`config.mk`:
```
export PLATFORM = ihp-sg13g2
export DESIGN_NAME = prio_enc_arb_flat
export DESIGN_NICKNAME = d
export VERILOG_FILES = /design/src/rtl/prio_enc_pkg.sv /design/src/rtl/prio_enc_arb_if.sv /design/src/rtl/prio_enc_core.sv /design/src/rtl/prio_enc_arb.sv /design/src/flat_wrapper.sv
export SDC_FILE = /design/constraint.sdc
export NUM_CORES = 1
export LEC_CHECK = 0
export ABC_CLOCK_PERIOD_IN_PS = 2600
export BUFFER_PORTS_ARGS = -buffer_cell sg13g2_buf_4
export CAP_MARGIN = 20
export CORE_AREA = 24 24 87 90
export DETAILED_ROUTE_END_ITERATION = 10
export DIE_AREA = 0 0 111 114
export SYNTH_ARGS = -nofsm -noshare
export SYNTH_HDL_FRONTEND = slang
export SYNTH_SLANG_ARGS = --single-unit
```
`constraint.sdc`:
```
create_clock -name clk -period 2.6 [get_ports clk]
set_clock_uncertainty 0.1 [all_clocks]
set_input_delay 0.13 -clock clk [delete_from_list [all_inputs] [get_ports clk]]
set_output_delay 0.13 -clock clk [all_outputs]
set_load 0.02 [all_outputs]
```
`src/rtl/prio_enc_pkg.sv`:
```
// Shared types and helpers for the prio_enc_arb priority encoder/arbiter.
package prio_enc_pkg;
  typedef enum logic {IDLE = 1'b0, HOLD = 1'b1} state_t;

  localparam int MAX_N     = 64;
  localparam int MAX_IDX_W = 6;

  function automatic logic [MAX_N-1:0] onehot_of(input logic [MAX_IDX_W-1:0] idx);
    return {{(MAX_N-1){1'b0}}, 1'b1} << idx;
  endfunction
endpackage

```
`src/rtl/prio_enc_arb_if.sv`:
```
// Request/result bus between request sources, the encoder and its single consumer.
interface prio_enc_arb_if #(
  parameter int N = 8,
  parameter int W = $clog2(N)
);
  logic [N-1:0] req;
  logic         ready;
  logic         valid;
  logic [W-1:0] idx;
  logic [N-1:0] grant;
  logic         busy;

  modport master (output req, ready, input  valid, idx, grant, busy);
  modport slave  (input  req, ready, output valid, idx, grant, busy);
endinterface

```
`src/rtl/prio_enc_core.sv`:
```
// Combinational search: found flag and index of the highest set request bit.
module prio_enc_core #(
  parameter  int N = 8,
  localparam int W = $clog2(N)
) (
  input  logic [N-1:0] req,
  output logic         found,
  output logic [W-1:0] idx
);
  // ascending scan, so the highest set bit is the last one written
  always_comb begin
    found = 1'b0;
    idx   = '0;
    for (int i = 0; i < N; i++) begin
      if (req[i]) begin
        found = 1'b1;
        idx   = W'(i);
      end
    end
  end
endmodule

```
`src/rtl/prio_enc_arb.sv`:
```
// Priority encoder with registered winner held under valid/ready.
// Define PRIO_ENC_RR_EN for round-robin search; otherwise fixed MSB-first priority.
module prio_enc_arb
  import prio_enc_pkg::*;
#(
  parameter  int N = 8,
  localparam int W = $clog2(N)
) (
  input  logic           clk,
  input  logic           rst,
  prio_enc_arb_if.slave  bus
);
  state_t       state, nxt;
  logic         found, accept, load;
  logic [W-1:0] core_idx, win, idx_q;
  logic [N-1:0] core_req, grant_q;

  assign accept = (state == HOLD) && bus.ready;
  assign load   = found && ((state == IDLE) || bus.ready);

`ifdef PRIO_ENC_RR_EN
  logic [W-1:0] rr_ptr, ptr;
  logic [W:0]   sum;

  // on an accepting edge the just-accepted index is already the new pointer
  assign ptr      = accept ? idx_q : rr_ptr;
  assign core_req = N'({bus.req, bus.req} >> ptr);
  assign sum      = {1'b0, core_idx} + {1'b0, ptr};
  assign win      = (sum >= (W+1)'(N)) ? W'(sum - (W+1)'(N)) : W'(sum);

  always_ff @(posedge clk or posedge rst) begin
    if (rst)         rr_ptr <= '0;
    else if (accept) rr_ptr <= idx_q;
  end
`else
  assign core_req = bus.req;
  assign win      = core_idx;
`endif

  prio_enc_core #(.N(N)) u_core (
    .req   (core_req),
    .found (found),
    .idx   (core_idx)
  );

  always_comb begin
    nxt = state;
    case (state)
      IDLE:    if (found) nxt = HOLD;
      HOLD:    if (bus.ready) nxt = found ? HOLD : IDLE;
      default: nxt = IDLE;
    endcase
  end

  always_ff @(posedge clk or posedge rst) begin
    if (rst) begin
      state   <= IDLE;
      idx_q   <= '0;
      grant_q <= '0;
    end else begin
      state <= nxt;
      if (load) begin
        idx_q   <= win;
        grant_q <= N'(onehot_of(MAX_IDX_W'(win)));
      end else if (accept) begin
        idx_q   <= '0;
        grant_q <= '0;
      end
    end
  end

  assign bus.valid = (state == HOLD);
  assign bus.busy  = (state == HOLD);
  assign bus.idx   = idx_q;
  assign bus.grant = grant_q;
endmodule
```
`src/flat_wrapper.sv`:
```
// flat-port wrapper written by rule: the top's interface ports become plain ports
module prio_enc_arb_flat import prio_enc_pkg::*;
#(
  parameter  int N = 8,
  localparam int W = $clog2(N)
)
  (clk, rst, bus_req, bus_ready, bus_valid, bus_idx, bus_grant, bus_busy);
  prio_enc_arb_if #(.N(N)) bus_i ();
  input  logic clk;
  input  logic rst;
  input wire logic [$bits(bus_i.req)-1:0] bus_req;
  input wire logic [$bits(bus_i.ready)-1:0] bus_ready;
  output wire logic [$bits(bus_i.valid)-1:0] bus_valid;
  output wire logic [$bits(bus_i.idx)-1:0] bus_idx;
  output wire logic [$bits(bus_i.grant)-1:0] bus_grant;
  output wire logic [$bits(bus_i.busy)-1:0] bus_busy;
  assign bus_i.req = bus_req;
  assign bus_i.ready = bus_ready;
  assign bus_valid = bus_i.valid;
  assign bus_idx = bus_i.idx;
  assign bus_grant = bus_i.grant;
  assign bus_busy = bus_i.busy;
  prio_enc_arb #(.N(N)) u_core (.clk(clk), .rst(rst), .bus(bus_i));
endmodule
```
`ihp-sg13g2_excerpts/config.mk`:
```
# Excerpt of ihp-sg13g2/config.mk
# The design's config.mk overrides what is set with ?=.
export DONT_USE_CELLS += \
sg13g2_lgcp_1 \
sg13g2_sighold \
sg13g2_slgcp_1 \
sg13g2_dfrbp_2
export IO_PLACER_V ?= Metal2
export IO_PLACER_H ?= Metal3
export CORE_MARGIN ?= 17.5
export PLACE_DENSITY ?= 0.65
export MIN_ROUTING_LAYER    ?= Metal2
export MAX_ROUTING_LAYER    ?= Metal5
```
`ihp-sg13g2_excerpts/tech.lef`:
```
# Excerpt of ihp-sg13g2/lef/sg13g2_tech.lef
LAYER Metal2
  TYPE ROUTING ;
  DIRECTION VERTICAL ;
  PITCH 0.48 ;
  WIDTH 0.20 ;
END Metal2
LAYER Metal3
  TYPE ROUTING ;
  DIRECTION HORIZONTAL ;
  PITCH 0.42 ;
  WIDTH 0.20 ;
END Metal3
LAYER Metal4
  TYPE ROUTING ;
  DIRECTION VERTICAL ;
  PITCH 0.48 ;
  WIDTH 0.20 ;
END Metal4
LAYER Metal5
  TYPE ROUTING ;
  DIRECTION HORIZONTAL ;
  PITCH 0.42 ;
  WIDTH 0.20 ;
END Metal5
# Excerpt of ihp-sg13g2/lef/sg13g2_stdcell.lef
SITE CoreSite
  CLASS CORE ;
  SIZE 0.48 BY 3.78 ;
END CoreSite
```
`ihp-sg13g2_excerpts/setRC.tcl`:
```
# Excerpt of ihp-sg13g2/setRC.tcl
# Resistance in kohm and capacitance in pF, per um of wire. Final timing uses extracted values instead.
set_layer_rc -layer Metal2 -resistance 2.53519E-03 -capacitance 1.69121E-04
set_layer_rc -layer Metal3 -resistance 1.54329E-03 -capacitance 1.82832E-04
set_layer_rc -layer Metal4 -resistance 6.31424E-04 -capacitance 1.66454E-04
set_layer_rc -layer Metal5 -resistance 6.84051E-04 -capacitance 8.57431E-05
set_wire_rc -signal -resistance 2.07259E-03 -capacitance 1.73072E-04
set_wire_rc -clock -resistance 2.48603E-03 -capacitance 1.44812E-04
```
`ihp-sg13g2_excerpts/cells.lib`:
```
/* Parts of the Liberty data used for synthesis and timing (excerpt, values as in the source).
   Cells: for some kinds of gate, the type with the most instances after synthesis (run 1). It also
   covers part of the worst setup path after layout (run 1). Some of that path's arcs have their
   delay table, in full. Other cells, attributes and tables are omitted. */
/* ihp-sg13g2/lib/sg13g2_stdcell_typ_1p20V_25C.lib */
library (sg13g2_stdcell_typ_1p20V_25C) {
  delay_model : table_lookup;
  capacitive_load_unit (1,pf);
  leakage_power_unit : "1pW";
  time_unit : "1ns";
  voltage_unit : "1V";
  input_threshold_pct_fall : 50;
  input_threshold_pct_rise : 50;
  nom_temperature : 25;
  nom_voltage : 1.2;
  output_threshold_pct_fall : 50;
  output_threshold_pct_rise : 50;
  slew_lower_threshold_pct_fall : 20;
  slew_lower_threshold_pct_rise : 20;
  slew_upper_threshold_pct_fall : 80;
  slew_upper_threshold_pct_rise : 80;
  operating_conditions (sg13g2_stdcell_typ_1p20V_25C) {
    process : 1;
    temperature : 25;
    voltage : 1.2;
  }
  lu_table_template (TIMING_DELAY_7x7ds1) {
    variable_1 : input_net_transition;
    variable_2 : total_output_net_capacitance;
  }
  cell (sg13g2_a21o_1) {
    area : 12.7008;
    cell_leakage_power : 158.296;
    pin (X) {
      direction : "output";
      function : "((A1*A2)+B1)";
    }
    pin (A1) {
      direction : "input";
      capacitance : 0.00271758;
      rise_capacitance : 0.00270998;
      fall_capacitance : 0.00272519;
    }
    pin (A2) {
      direction : "input";
      capacitance : 0.00280734;
      rise_capacitance : 0.00285139;
      fall_capacitance : 0.00276328;
    }
    pin (B1) {
      direction : "input";
      capacitance : 0.00263163;
      rise_capacitance : 0.00269596;
      fall_capacitance : 0.00256731;
    }
  }
  cell (sg13g2_dfrbpq_1) {
    area : 48.9888;
    cell_leakage_power : 510.516;
    pin (Q) {
      direction : "output";
      function : "IQ";
    }
    pin (CLK) {
      direction : "input";
      capacitance : 0.00276968;
      rise_capacitance : 0.00296935;
      fall_capacitance : 0.00253673;
    }
    pin (D) {
      direction : "input";
      capacitance : 0.00141962;
      rise_capacitance : 0.00140953;
      fall_capacitance : 0.00142972;
    }
    pin (RESET_B) {
      direction : "input";
      capacitance : 0.00508666;
      rise_capacitance : 0.00509659;
      fall_capacitance : 0.00507838;
    }
    ff (IQ,IQN) {
      clear : "RESET_B'";
      clocked_on : "CLK";
      next_state : "D";
    }
  }
  cell (sg13g2_nor2b_2) {
    area : 12.7008;
    pin (Y) {
      direction : "output";
      function : "!(A+!B_N)";
      timing () {
        related_pin : "B_N";
        timing_sense : positive_unate;
        timing_type : combinational;
        cell_fall (TIMING_DELAY_7x7ds1) {
          index_1 ("0.0186, 0.0966, 0.174, 0.3294, 0.6408, 1.263, 2.5074");
          index_2 ("0.001, 0.0468, 0.078, 0.1296, 0.216, 0.36, 0.6");
          values ( \
            "0.0700496, 0.129777, 0.165906, 0.225027, 0.323606, 0.48757, 0.760409", \
            "0.10684, 0.167617, 0.203814, 0.262942, 0.361491, 0.525297, 0.798196", \
            "0.131482, 0.193655, 0.229943, 0.288948, 0.387458, 0.551188, 0.823979", \
            "0.167015, 0.232196, 0.268586, 0.327501, 0.425947, 0.58955, 0.86224", \
            "0.215332, 0.287361, 0.323522, 0.382323, 0.480558, 0.643812, 0.916196", \
            "0.274089, 0.357559, 0.395418, 0.454866, 0.552959, 0.715062, 0.986886", \
            "0.34411, 0.448151, 0.490401, 0.55192, 0.649445, 0.813403, 1.08365" \
          );
        }
      }
    }
    pin (A) {
      direction : "input";
      capacitance : 0.00567165;
      rise_capacitance : 0.00582798;
      fall_capacitance : 0.00551533;
    }
    pin (B_N) {
      direction : "input";
      capacitance : 0.00268047;
      rise_capacitance : 0.00272502;
      fall_capacitance : 0.00263592;
    }
  }
  cell (sg13g2_o21ai_1) {
    area : 9.072;
    cell_leakage_power : 126.64;
    pin (Y) {
      direction : "output";
      function : "!((A1+A2)*B1)";
      timing () {
        related_pin : "A2";
        timing_sense : negative_unate;
        timing_type : combinational;
        cell_rise (TIMING_DELAY_7x7ds1) {
          index_1 ("0.0186, 0.0966, 0.174, 0.3294, 0.6408, 1.263, 2.5074");
          index_2 ("0.001, 0.0234, 0.039, 0.0648, 0.108, 0.18, 0.3");
          values ( \
            "0.0584838, 0.216364, 0.323736, 0.501108, 0.797254, 1.29094, 2.11355", \
            "0.0878974, 0.251992, 0.359716, 0.537206, 0.834034, 1.32767, 2.1505", \
            "0.108542, 0.286795, 0.394957, 0.572486, 0.869307, 1.3633, 2.186", \
            "0.138326, 0.351492, 0.466028, 0.646014, 0.942668, 1.43697, 2.25916", \
            "0.182284, 0.454787, 0.590403, 0.787454, 1.09313, 1.58775, 2.4096", \
            "0.246029, 0.602823, 0.773941, 1.01491, 1.36082, 1.8818, 2.7062", \
            "0.341258, 0.812032, 1.03885, 1.34698, 1.78162, 2.39048, 3.28783" \
          );
        }
      }
    }
    pin (A1) {
      direction : "input";
      capacitance : 0.00337155;
      rise_capacitance : 0.00346418;
      fall_capacitance : 0.00327892;
    }
    pin (A2) {
      direction : "input";
      capacitance : 0.0033406;
      rise_capacitance : 0.00352754;
      fall_capacitance : 0.00315366;
    }
    pin (B1) {
      direction : "input";
      capacitance : 0.00320963;
      rise_capacitance : 0.00329962;
      fall_capacitance : 0.00311964;
    }
  }
}
```
### After elaboration in Yosys (flattened, before gate mapping)

Index checks and enable logic that the tools add are counted.

| storage, ports and cells | value |
|---|---|
| memories kept | 0 |
| output and inout bits | 13 |
| memory bits (read-only) | 0 |
| latch bits | 0 |
| bits in writable memories | 0 |
| register bits | 12 |
| logic and storage cells | 31 |
| bits of input ports | 11 |

| operators by class | value |
|---|---|
| multiply operators | 0 |
| divide/modulo/power cells | 0 |
| order comparisons | 0 |
| bitwise gates (word level) | 1 |
| shifts and indexed selects | 1 |
| eq/ne operators | 0 |
| muxes and demuxes | 22 |
| add/sub/neg operators | 0 |
| reductions and logical operators | 4 |

Operator list:

| cell | count |
|---|---|
| $mux W3 | 8 |
| $mux W8 | 2 |
| $mux W1 | 11 |
| $shl A1 B3 Y8 const A | 1 |
| $logic_and A1 B1 Y1 | 2 |
| $pmux W1 S2 | 1 |
| $reduce_bool A2 Y1 | 1 |
| $logic_or A1 B1 Y1 | 1 |
| $not A1 Y1 | 1 |

### Longest topological paths before layout

Gate-level depths: netlist (run 1).

| logic depth | value |
|---|---|
| depth in word-level cells | 11 |
| gate-level depth with buffers | 5 |
| depth with buffers taken out | 4 |

### Hierarchy

From an unflattened synthesis (run 1), not the netlist that was laid out.

| unflattened totals | value |
|---|---|
| cell total of the unflattened synthesis | 71 |
| area total of the unflattened synthesis | 1106.7 µm² |

By module, submodules not included:

| module | area an instance (µm²) | instances | sequential area each (µm²) | cells an instance |
|---|---|---|---|---|
| prio_enc_arb | 992.4 | 1 | 587.9 | 59 |
| prio_enc_core | 114.3 | 1 | 0.0 | 12 |

### Worst setup path after synthesis (run 1)

Ideal clock, no wire load.

| path | value |
|---|---|
| path type | input-to-reg |
| from | input bus_req[5] |
| to | register u_core.grant_q[4], in the netlist u_core.bus.grant[4] |
| required time | 2383 ps |
| slack | 1640 ps |
| library setup time | 117 ps |
| cell stages on the path | 5 |
| arrival time | 743 ps |
| path buffers | 1 |
| cell sequence | nor4_2 -> and3_1 -> buf_8 -> or2_2 -> a21o_1 |

| between the ends | value |
|---|---|
| longest elaborated chain between the ends | 5 |
| elaborated cells between the ends (all ways) | 10 |
| those cells by class | shift: 1; mux: 7; reduce/logical: 2 |

Ends and longest elaborated chain:

| item | line | RTL |
|---|---|---|
| start: declaration | flat_wrapper.sv:11 | `input wire logic [$bits(bus_i.req)-1:0] bus_req;` |
| $mux W3 / $mux W1 (equally long branches) (3 in a row) | prio_enc_core.sv:15 | `if (req[i]) begin` |
| $shl A1 B3 Y8 / $logic_and A1 B1 Y1 (equally long branches) | prio_enc_pkg.sv:9, prio_enc_arb.sv:19 |  |
| $mux W8 / $reduce_bool A2 Y1 (equally long branches) | n/a |  |
| end signal: assignment | prio_enc_arb.sv:64 | `grant_q <= N'(onehot_of(MAX_IDX_W'(win)));` |
| end: declaration | prio_enc_arb.sv:16 | `logic [N-1:0] core_req, grant_q;` |

Parallel ways exist; a longest one is shown, timed or not.
A chain may end at the register's enable or synchronous reset.

### Worst setup path in the final report (run 1)

| path | value |
|---|---|
| from | register u_core.state, in the netlist u_core.bus.busy |
| to | register u_core.grant_q[0], in the netlist u_core.bus.grant[0] |

| between the ends | value |
|---|---|
| longest elaborated chain between the ends | 4 |
| elaborated cells between the ends (all ways) | 6 |
| those cells by class | mux: 1; bitwise: 1; reduce/logical: 4 |

Ends and longest elaborated chain:

| item | line | RTL |
|---|---|---|
| start: declaration | prio_enc_arb.sv:13 | `state_t state, nxt;` |
| start signal: assignment | prio_enc_arb.sv:61 | `state <= nxt;` |
| $not A1 Y1 | prio_enc_arb.sv:19 | `assign load = found && ((state == IDLE) \|\| bus.ready);` |
| $logic_or A1 B1 Y1 | prio_enc_arb.sv:19 |  |
| $logic_and A1 B1 Y1 | prio_enc_arb.sv:19 |  |
| $mux W8 / $reduce_bool A2 Y1 (equally long branches) | n/a |  |

Parallel ways exist; a longest one is shown, timed or not.

### The excerpt's cells in the synthesized netlist (run 1)

Cells by type:

| cell | count | total area (µm²) |
|---|---|---|
| o21ai_1 | 13 | 117.9 |
| dfrbpq_1 | 12 | 587.9 |
| a21o_1 | 5 | 63.5 |
| nor2b_2 | 1 | 12.7 |
| types not in the excerpt (17) | 35 | 333.8 |
| all cells | 66 | 1115.9 |

### Cell delays on the worst setup path of the routed design (run 1)

Extracted parasitics: loads include the wires, and delays are computed at the effective capacitance, not at the whole load.

| start of the path | value |
|---|---|
| path type | reg-to-reg |
| launch clock arrival | 0.1584 ns |

Arcs:

| cell | timing arc | transitions | input wire delay (ns) | slew at the input (ns) | load (pF) | cell delay (ns) | output arrival (ns) |
|---|---|---|---|---|---|---|---|
| dfrbpq_1 | CLK -> Q | rise -> fall | 0.0000 | 0.0593 | 0.0193 | 0.2185 | 0.3769 |
| nor2b_2 | B_N -> Y | fall -> fall | 0.0002 | 0.0669 | 0.0275 | 0.1275 | 0.5046 |
| nor2b_1 | A -> Y | fall -> rise | 0.0005 | 0.0589 | 0.0158 | 0.1389 | 0.6440 |
| nand4_1 | D -> Y | rise -> fall | 0.0001 | 0.1477 | 0.0075 | 0.1739 | 0.8180 |
| o21ai_1 | A2 -> Y | fall -> rise | 0.0000 | 0.1446 | 0.0029 | 0.1153 | 0.9333 |

| at the end point | value |
|---|---|
| arrival time | 0.9333 ns |
| required time | 2.5309 ns |
| slack | 1.5976 ns |

==> impl_metrics.yaml, run 1 <==
outcome:
  outcome: "completed"
global_route:
  grt-ovfl-total: 0
  grt_usage_pct: 2.539
  grt_pass1_wl_um: 3441
  antenna_found_initial: 0
  first_global_vias: 555
  grt_max_degree: 9
yosys:
  synth_cell_types: 21
  synth_warnings: 1
  synthMuxAreaShare_pct: 0
  seq_area_frac_synth_pct: 52.68
  ys_seq_elements: 12
  syn-instance-count: 66
  synthXorXnorAreaFrac_pct: 0
  synth_compound_area_share_pct: 19.51
  syn_nets: 77
  synth-simple-area-share_pct: 22.44
  syn_area_mm2: 0.001116
  synth_comb_area_leader: "simple AND/OR/NAND/NOR gates"
  syn_avg_cell_area_um2: 16.91
cells_and_area:
  antenna_cells: 0
  fill_cells: 250
  area_growth_pct: 30.24
  final_cell_mix: "buf_4, o21ai_1, dfrbpq_1"
  final_common_cell: "buf_4"
  drive_above_1_share_pct: 31.87
  finalNonFillerCells: 91
  fin_area_mm2: 0.001453
  fin_nets: 104
timing:
  maxSlewViolCount: 0
  rsz0062_at_grt: "false"
  drv_fanout: 0
  finalHoldViolCount: 0
  fmax_mhz: 997.6
  slew_headroom_pct: 91.61
  finalSetupViolations: 0
  period_share_pct: 38.55
  tightest_slew_ns: 0.2105
  whs_ns: 0.08777
  totalNegativeSetupSlack_ns: 0
  fin_crit_ns: 1.002
power:
  ir_worst_vdd_mv: 1.064
  combPwrFrac_pct: 12.8
  powerDensity_mw_per_mm2: 248.3
  clockPowerShare_pct: 16.0
  power.net_switching_mw: 0.06011
  swShare_pct: 16.66
  p_leak_nw: 154.9
  p_seq_share_pct: 71.2
  p_int_mw: 0.3007
routing:
  drtAntennaViolNets: 0
  via_count: 518
  drc: 0
  routed_via_density: 5.692
  drt-pass1-iter-count: 3
  drt_iter0_markers: 27
  wl_per_cell_um: 24.71
  drt_wl_total_um: 2249
placement:
  place_area_mm2: 0.001426
  dpl.hpwl_um: 1978
  portBuffers: 23
  place_inst: 88
  routabilityCongestion: 0.5095
floorplanning:
  chipWidth_um: 111
  dieHeight_um: 114
  std_cell_rows: 16
  die_area_mm2: 0.01265
  ios: 24
  n_tap_cell: 0
  coreArea_mm2: 0.003803
  initial_utilization_pct: 29.34
clock_network:
  cts-root-buf: "buf_2"
  cts_hold_buf: 0
  htreeDepth: 1
  cts_made_buffers: 3
  clk_latency_ns: 0.16
  postCtsSetupBuffers: 0
  cts_resized: 0
  cts.path.max_buffers: 2
  clock-sinks: 12
  path_clk_slew_ns: 0.07
  cts_tree: "built"
setup_path:
  max_stage_delay_ns: 0.22
  critPathMaxFanout: 7
  crit_slowest_cell: "dfrbpq_1"
  cp.arrival_ns: 0.93
  worst-setup-path-type: "register to register"
  endpoint_kind: "register"
  crit_chain: "nor2b_2 -> nor2b_1 -> nand4_1 -> o21ai_1"
  crit_required_ns: 2.53
  worstSetupStartpointType: "register"
run:
  drv_cap: 0
min_path:
  hp-class: "input port to register"
==> power groups by stage <==
stage	logic [mW]	registers (mW)	clock network, mW
2_1_floorplan	0.0160	0.265	0
3_3_place_gp	0.0464	0.261	0
3_5_place_dp	0.0470	0.261	0
4_1_cts	0.0471	0.257	0.0580
5_1_grt	0.0509	0.257	0.0666
6_report	0.0462	0.257	0.0578
==> kinds of logic (layout without fill, tap and decap cells) <==
family / count (synthesis) / after routing
and+or+nand+nor: 25 / 25
DFF: 12 / 12
AOI/OAI and AO/OA: 22 / 22
buffers and inverters: 7 / 32
==> flip-flops by register name, summed over array words and instances (netlist names) <==
name,cells
u_core.bus.grant,8
u_core.bus.busy,1
u_core.bus.idx,3
==> worst max-delay path: cells and delay by family, from the launching register on <==
family | cells | cell delay [ns]
AOI/OAI and AO/OA | 1 | 0.12
DFF | 1 | 0.22
and+or+nand+nor | 3 | 0.44
==> worst paths after layout <==
check / from / end / slack [ns] / depth (start not counted)
max: u_core.bus.busy / u_core.bus.grant[0] / 1.60 / 4
min: bus_req[7] / u_core.bus.grant[6] / 0.09 / 3
max reg2reg: u_core.bus.busy / u_core.bus.grant[0] / 1.60 / 4
min reg2reg: u_core.bus.grant[2] / u_core.bus.grant[2] / 0.20 / 2
max in group asynchronous: rst / u_core.bus.busy / 1.96 / 3
min in group asynchronous: rst / u_core.bus.grant[6] / 0.15 / 2
==> area by class of cell <==
class	count	area (um2)	area share (%)
Clock buffer	3	27.22	1.873
Sequential cell	12	587.9	40.45
Timing Repair Buffer	25	348.4	23.97
Multi-Input combinational cell	47	468.1	32.21
Inverter	4	21.77	1.498
==> routing by layer <==
| layer | share of wire (%) | wire length (um) | GRT usage [%] |
|---|---|---|---|
| Metal2 | 47 | 1061 | 5.708 |
| Metal3 | 53 | 1187 | 4.575 |
| Metal4 | 0 | 0 | 0 |
| Metal5 | 0 | 0 | 0 |
==> cells in the mapped netlist <==
cell type / number / area share (%)
o21ai_1: 13 / 11
nor4_2: 1 / 2.0
and3_1: 1 / 1.1
a21oi_1: 4 / 3.3
or2_1: 3 / 2.4
buf_8: 1 / 2.1
nor2_1: 3 / 2.0
nand2b_1: 4 / 3.3
nand2_1: 1 / 0.65
nor4_1: 1 / 0.98
a21o_1: 5 / 5.7
or4_1: 1 / 1.3
buf_1: 2 / 1.3
nor3_1: 1 / 0.81
or2_2: 1 / 0.98
inv_1: 4 / 2.0
nand4_1: 1 / 0.98
dfrbpq_1: 12 / 53
nor2b_2: 1 / 1.1
nor2b_1: 4 / 3.3
and2_1: 2 / 1.6
==> through the flow <==
step	utilization, %	power, mW	setup slack, ns
5_1_grt	38.22	0.3742	1.468
2_1_floorplan	-	0.2814	1.640
6_report	38.22	0.3609	1.598
4_1_cts	38.22	0.3621	1.587
3_5_place_dp	37.50	0.3083	1.442
3_3_place_gp	37.50	0.3077	1.459
(Power assumes the default switching activity.)
==> run 2: changes to the inputs <==
ABC_CLOCK_PERIOD_IN_PS = 1000   (was 2600)
clock period = 1 ns   (was 2.6 ns; I/O delays follow)
==> impl_metrics.yaml, run 2 (synthesized netlist as in run 1, its figures left out) <==
clock_network:
  cts-root-buf: "buf_2"
  clock-sinks: 12
  cts_tree: "built"
  cts_made_buffers: 3
  path_clk_slew_ns: 0.06
  htreeDepth: 1
  clk_latency_ns: 0.16
  cts.path.max_buffers: 2
  cts_hold_buf: 0
timing:
  slew_headroom_pct: 91.04
  drv_fanout: 0
  maxSlewViolCount: 0
  totalNegativeSetupSlack_ns: 0
  finalSetupViolations: 0
  rsz0062_at_grt: "false"
  period_share_pct: 93.71
  fmax_mhz: 1067
  tightest_slew_ns: 0.2247
  fin_crit_ns: 0.9371
  whs_ns: 0.01501
  finalHoldViolCount: 0
  finalWorstSetupSlack_ns: 0.06293
global_route:
  grt_max_degree: 9
  grt-ovfl-total: 0
  grt_usage_pct: 2.687
  antenna_found_initial: 0
  grt_pass1_wl_um: 3650
  first_global_vias: 598
setup_path:
  path_buf_inv: 1
  reg2reg_depth: 4
  critPathMaxFanout: 8
  rrSetupSlack_ns: 0.06
  crit_slowest_cell: "dfrbpq_1"
  endpoint_kind: "register"
  rr_startpoint: "u_core.bus.busy"
  cp.arrival_ns: 0.88
  max_stage_delay_ns: 0.21
  crit_required_ns: 0.95
  critPathTopFamily: "simple AND/OR/NAND/NOR gates"
  regToRegEndpoint: "u_core.bus.idx[0]"
  crit_chain: "nor2b_2 -> buf_1 -> nand2b_1 -> o21ai_1"
  worstSetupStartpointType: "register"
  worst-setup-path-type: "register to register"
cells_and_area:
  antenna_cells: 0
  regArea_um2: 587.9
  fill_cells: 251
  final_common_cell: "buf_4"
  fin_nets: 109
  final_cell_mix: "buf_4, o21ai_1, dfrbpq_1"
  largest_reg_flops: 8
  multiInputGateArea_um2: 468.1
  area_growth_pct: 35.28
  drive_above_1_share_pct: 33.33
min_path:
  hp-class: "input port to register"
  worstHoldEndpoint: "u_core.bus.grant[6]"
  worstHoldPathCells: 3
  hold_start: "bus_req[7]"
floorplanning:
  chipWidth_um: 111
  ios: 24
  std_cell_rows: 16
  coreArea_mm2: 0.003803
  die_area_mm2: 0.01265
  initial_utilization_pct: 29.34
  n_tap_cell: 0
  dieHeight_um: 114
power:
  p_int_mw: 0.7839
  combPwrFrac_pct: 13.2
  swShare_pct: 16.58
  clockPowerShare_pct: 15.7
  p_leak_nw: 151.2
  finalPower_mw: 0.9399
  ir_worst_vdd_mv: 1.782
  p_seq_share_pct: 71.1
  power.net_switching_mw: 0.1558
  powerDensity_mw_per_mm2: 622.6
placement:
  place_ws_ns: 0.002711
  dpl.hpwl_um: 2068
  portBuffers: 23
  routabilityCongestion: 0.5089
routing:
  route.metal4.wl_um: 20
  drc: 0
  routed_via_density: 5.688
  drt-pass1-iter-count: 4
  drt_iter0_markers: 40
  drtAntennaViolNets: 0
  via_count: 546
  drt_wl_total_um: 2374
  dr_wl_metal3_um: 1213
  wl_metal2_um: 1140
  wl_per_cell_um: 24.73
outcome:
  outcome: "completed"
run:
  drv_cap: 0
==> run 2: cell count changes in the layout (fill, tap and decap cells not counted), sizes merged <==
cell / previous run / this run
buf: 28 / 33
==> run 2: worst max path at each step <==
| stage | start | endpoint | slack (ns) | cells after the start |
|---|---|---|---|---|
| 2_1_floorplan | u_core.bus.busy | u_core.bus.idx[1] | 0.07 | 4 |
| 3_3_place_gp | bus_req[2] | u_core.bus.grant[6] | 0.05 | 5 |
| 3_5_place_dp | bus_req[2] | u_core.bus.grant[4] | 0.003 | 5 |
| 4_1_cts | u_core.bus.busy | u_core.bus.idx[2] | 0.07 | 4 |
| 5_1_grt | u_core.bus.busy | u_core.bus.idx[2] | 0.008 | 4 |
| 6_report | u_core.bus.busy | u_core.bus.idx[0] | 0.06 | 4 |
==> run 2: cell type report <==
| cell class | count | share of cell area, % |
|---|---|---|
| flip-flops and latches | 12 | 38.94 |
| multi-input cells | 47 | 31.01 |
| repair buffers | 30 | 26.80 |
| clock buffers | 3 | 1.803 |
| inverters | 4 | 1.442 |
==> run 2: metrics by stage <==
stage / utilization, % / instances / instance area (um2)
4_1_cts: 39.65 / 96 / 1508
5_1_grt: 39.69 / 96 / 1510
2_1_floorplan: - / 66 / 1116
6_report: 39.69 / 96 / 1510
3_3_place_gp: 38.93 / 93 / 1481
3_5_place_dp: 38.93 / 93 / 1481
==> run 2: power by group through the flow <==
stage               clock, mW  sequential [mW]  combinational [mW]
finish                  0.148            0.668               0.124
global route            0.171            0.668               0.136
CTS                     0.151            0.668               0.125
detailed placement          0            0.679               0.124
global placement            0            0.679               0.123
floorplan                   0            0.690              0.0415
==> run 2: what timing repair did <==
item | in CTS | in global routing
endpoints found under the setup margin | 0 | 2
setup buffers | 0 | 0
resized for setup | 0 | 1
==> run 2: per-layer routing <==
metal	track usage (%)	part of all wire (%)
Metal2	6.132	48
Metal3	4.774	51
Metal4	0	0.84
Metal5	0	0
==> run 2: worst reg2reg max path: stages, from the launching register on <==
cell and delay, ns:
dfrbpq_1 0.21, nor2b_2 0.16, buf_1 0.18, nand2b_1 0.12
o21ai_1 0.06
==> run 3: changes to the inputs <==
SETUP_SLACK_MARGIN = 0.1   (was unset)
SLEW_MARGIN = 20   (was unset)
==> impl_metrics.yaml, run 3 (synthesized netlist as in run 1, its figures left out) <==
global_route:
  antenna_found_initial: 0
  grt_pass1_wl_um: 3852
  grt-ovfl-total: 0
  grt_max_degree: 9
  grt_usage_pct: 2.794
  first_global_vias: 631
clock_network:
  clock-sinks: 12
  path_clk_slew_ns: 0.07
  htreeDepth: 1
  cts_tree: "built"
  cts-root-buf: "buf_2"
  cts_made_buffers: 3
  clk_latency_ns: 0.16
  cts.path.max_buffers: 2
timing:
  slew_headroom_pct: 91.34
  fin_crit_ns: 0.8968
  tightest_slew_ns: 0.2172
  finalHoldViolCount: 0
  rsz0062_at_grt: "true"
  period_share_pct: 89.68
  maxSlewViolCount: 0
  whs_ns: 0.01647
  finalWorstSetupSlack_ns: 0.1032
  fmax_mhz: 1115
  drv_fanout: 0
  finalSetupViolations: 0
floorplanning:
  initial_utilization_pct: 29.34
  chipWidth_um: 111
  std_cell_rows: 16
  die_area_mm2: 0.01265
  coreArea_mm2: 0.003803
  ios: 24
  n_tap_cell: 0
  dieHeight_um: 114
setup_path:
  reg2reg_depth: 4
  crit_chain: "nor2b_2 -> nor2b_2 -> nand4_1 -> o21ai_1"
  critPathMaxFanout: 5
  cp.arrival_ns: 0.83
  endpoint_kind: "register"
  worst-setup-path-type: "register to register"
  path_buf_inv: 0
  max_stage_delay_ns: 0.21
  crit_slowest_cell: "dfrbpq_2"
  crit_required_ns: 0.94
  cp_common_cell: "nor2b_2"
  worstSetupStartpointType: "register"
  path_depth: 4
  critPathTopFamily: "simple AND/OR/NAND/NOR gates"
routing:
  drc: 0
  routed_via_density: 5.765
  drt_wl_total_um: 2393
  via_count: 565
  drt_iter0_markers: 39
  drtAntennaViolNets: 0
  wl_per_cell_um: 24.42
  drt-pass1-iter-count: 4
placement:
  place_inst: 91
  portBuffers: 23
  place_ws_ns: -0.03019
  dpl.hpwl_um: 2038
  routabilityCongestion: 0.5185
min_path:
  worstHoldPathCells: 3
  hp-class: "input port to register"
cells_and_area:
  largest_reg_flops: 8
  final_common_cell: "buf_4"
  multiInputGateArea_um2: 471.7
  drive_above_1_share_pct: 33.67
  final_cell_mix: "buf_4, o21ai_1, dfrbpq_1"
  antenna_cells: 0
  postLayoutCoreUtil_pct: 40.17
  finalNonFillerCells: 98
  fill_cells: 240
  regArea_um2: 589.7
  fin_nets: 110
  area_growth_pct: 36.91
power:
  ir_worst_vdd_mv: 1.771
  powerDensity_mw_per_mm2: 628.7
  p_leak_nw: 151.7
run:
  drv_cap: 0
outcome:
  outcome: "completed"
run 3: cell types whose count changed in the layout (fill, tap and decap cells not counted), sizes merged:
cell / previous run / this run
dlygate4sd3: 0 / 1
buf: 33 / 34
run 3: layout make-up:
cell class	count	share of cell area, %
sequential	12	38.60
multi-input combinational	47	30.88
timing repair buffer	31	26.84
clock buffer	4	2.257
inverter	4	1.425
run 3: metal layers:
layer	GRT usage [%]	vias to the layer above	routed length, um
Metal1	-	302	-
Metal2	6.209	257	1087
Metal5	0	-	0
Metal3	5.087	6	1288
Metal4	0	0	17
run 3: tightest hold or removal path: stages:
cell	delay, ns
buf_4	0.07
nor2b_1	0.07
a21o_1	0.07
run 3: worst paths after layout:
check,endpoint,from,slack (ns)
max,u_core.bus.grant[0],u_core.bus.busy,0.10
min,u_core.bus.grant[7],bus_req[7],0.02
max reg2reg,u_core.bus.grant[0],u_core.bus.busy,0.10
min reg2reg,u_core.bus.idx[0],u_core.bus.idx[0],0.21
max in group asynchronous,u_core.bus.grant[0],rst,0.53
min in group asynchronous,u_core.bus.idx[1],rst,0.07
run 3: through the flow:
| stage | power (mW) | instance area, um2 | TNS, ns |
|---|---|---|---|
| after floorplan | 0.7325 | 1119 | 0 |
| after global placement | 0.8021 | 1452 | 0 |
| after detailed placement | 0.8041 | 1452 | -0.09591 |
| after CTS | 0.9652 | 1515 | 0 |
| after global routing | 0.9961 | 1528 | 0 |
| final | 0.9605 | 1528 | 0 |
run 3: where the power goes:
group          switching [mW]  internal [mW]
clock network          0.0923         0.0711
registers             0.00844          0.660
logic                  0.0603         0.0684
total                   0.161          0.799
run 3: timing repair:
action | CTS | global route
endpoints found under the setup margin | 10 | 9
setup buffers | 1 | 1
hold buffers | 1 | 0
pin swaps | 0 | 2
endpoints found under the hold margin | 1 | 0
gates resized for setup | 2 | 1
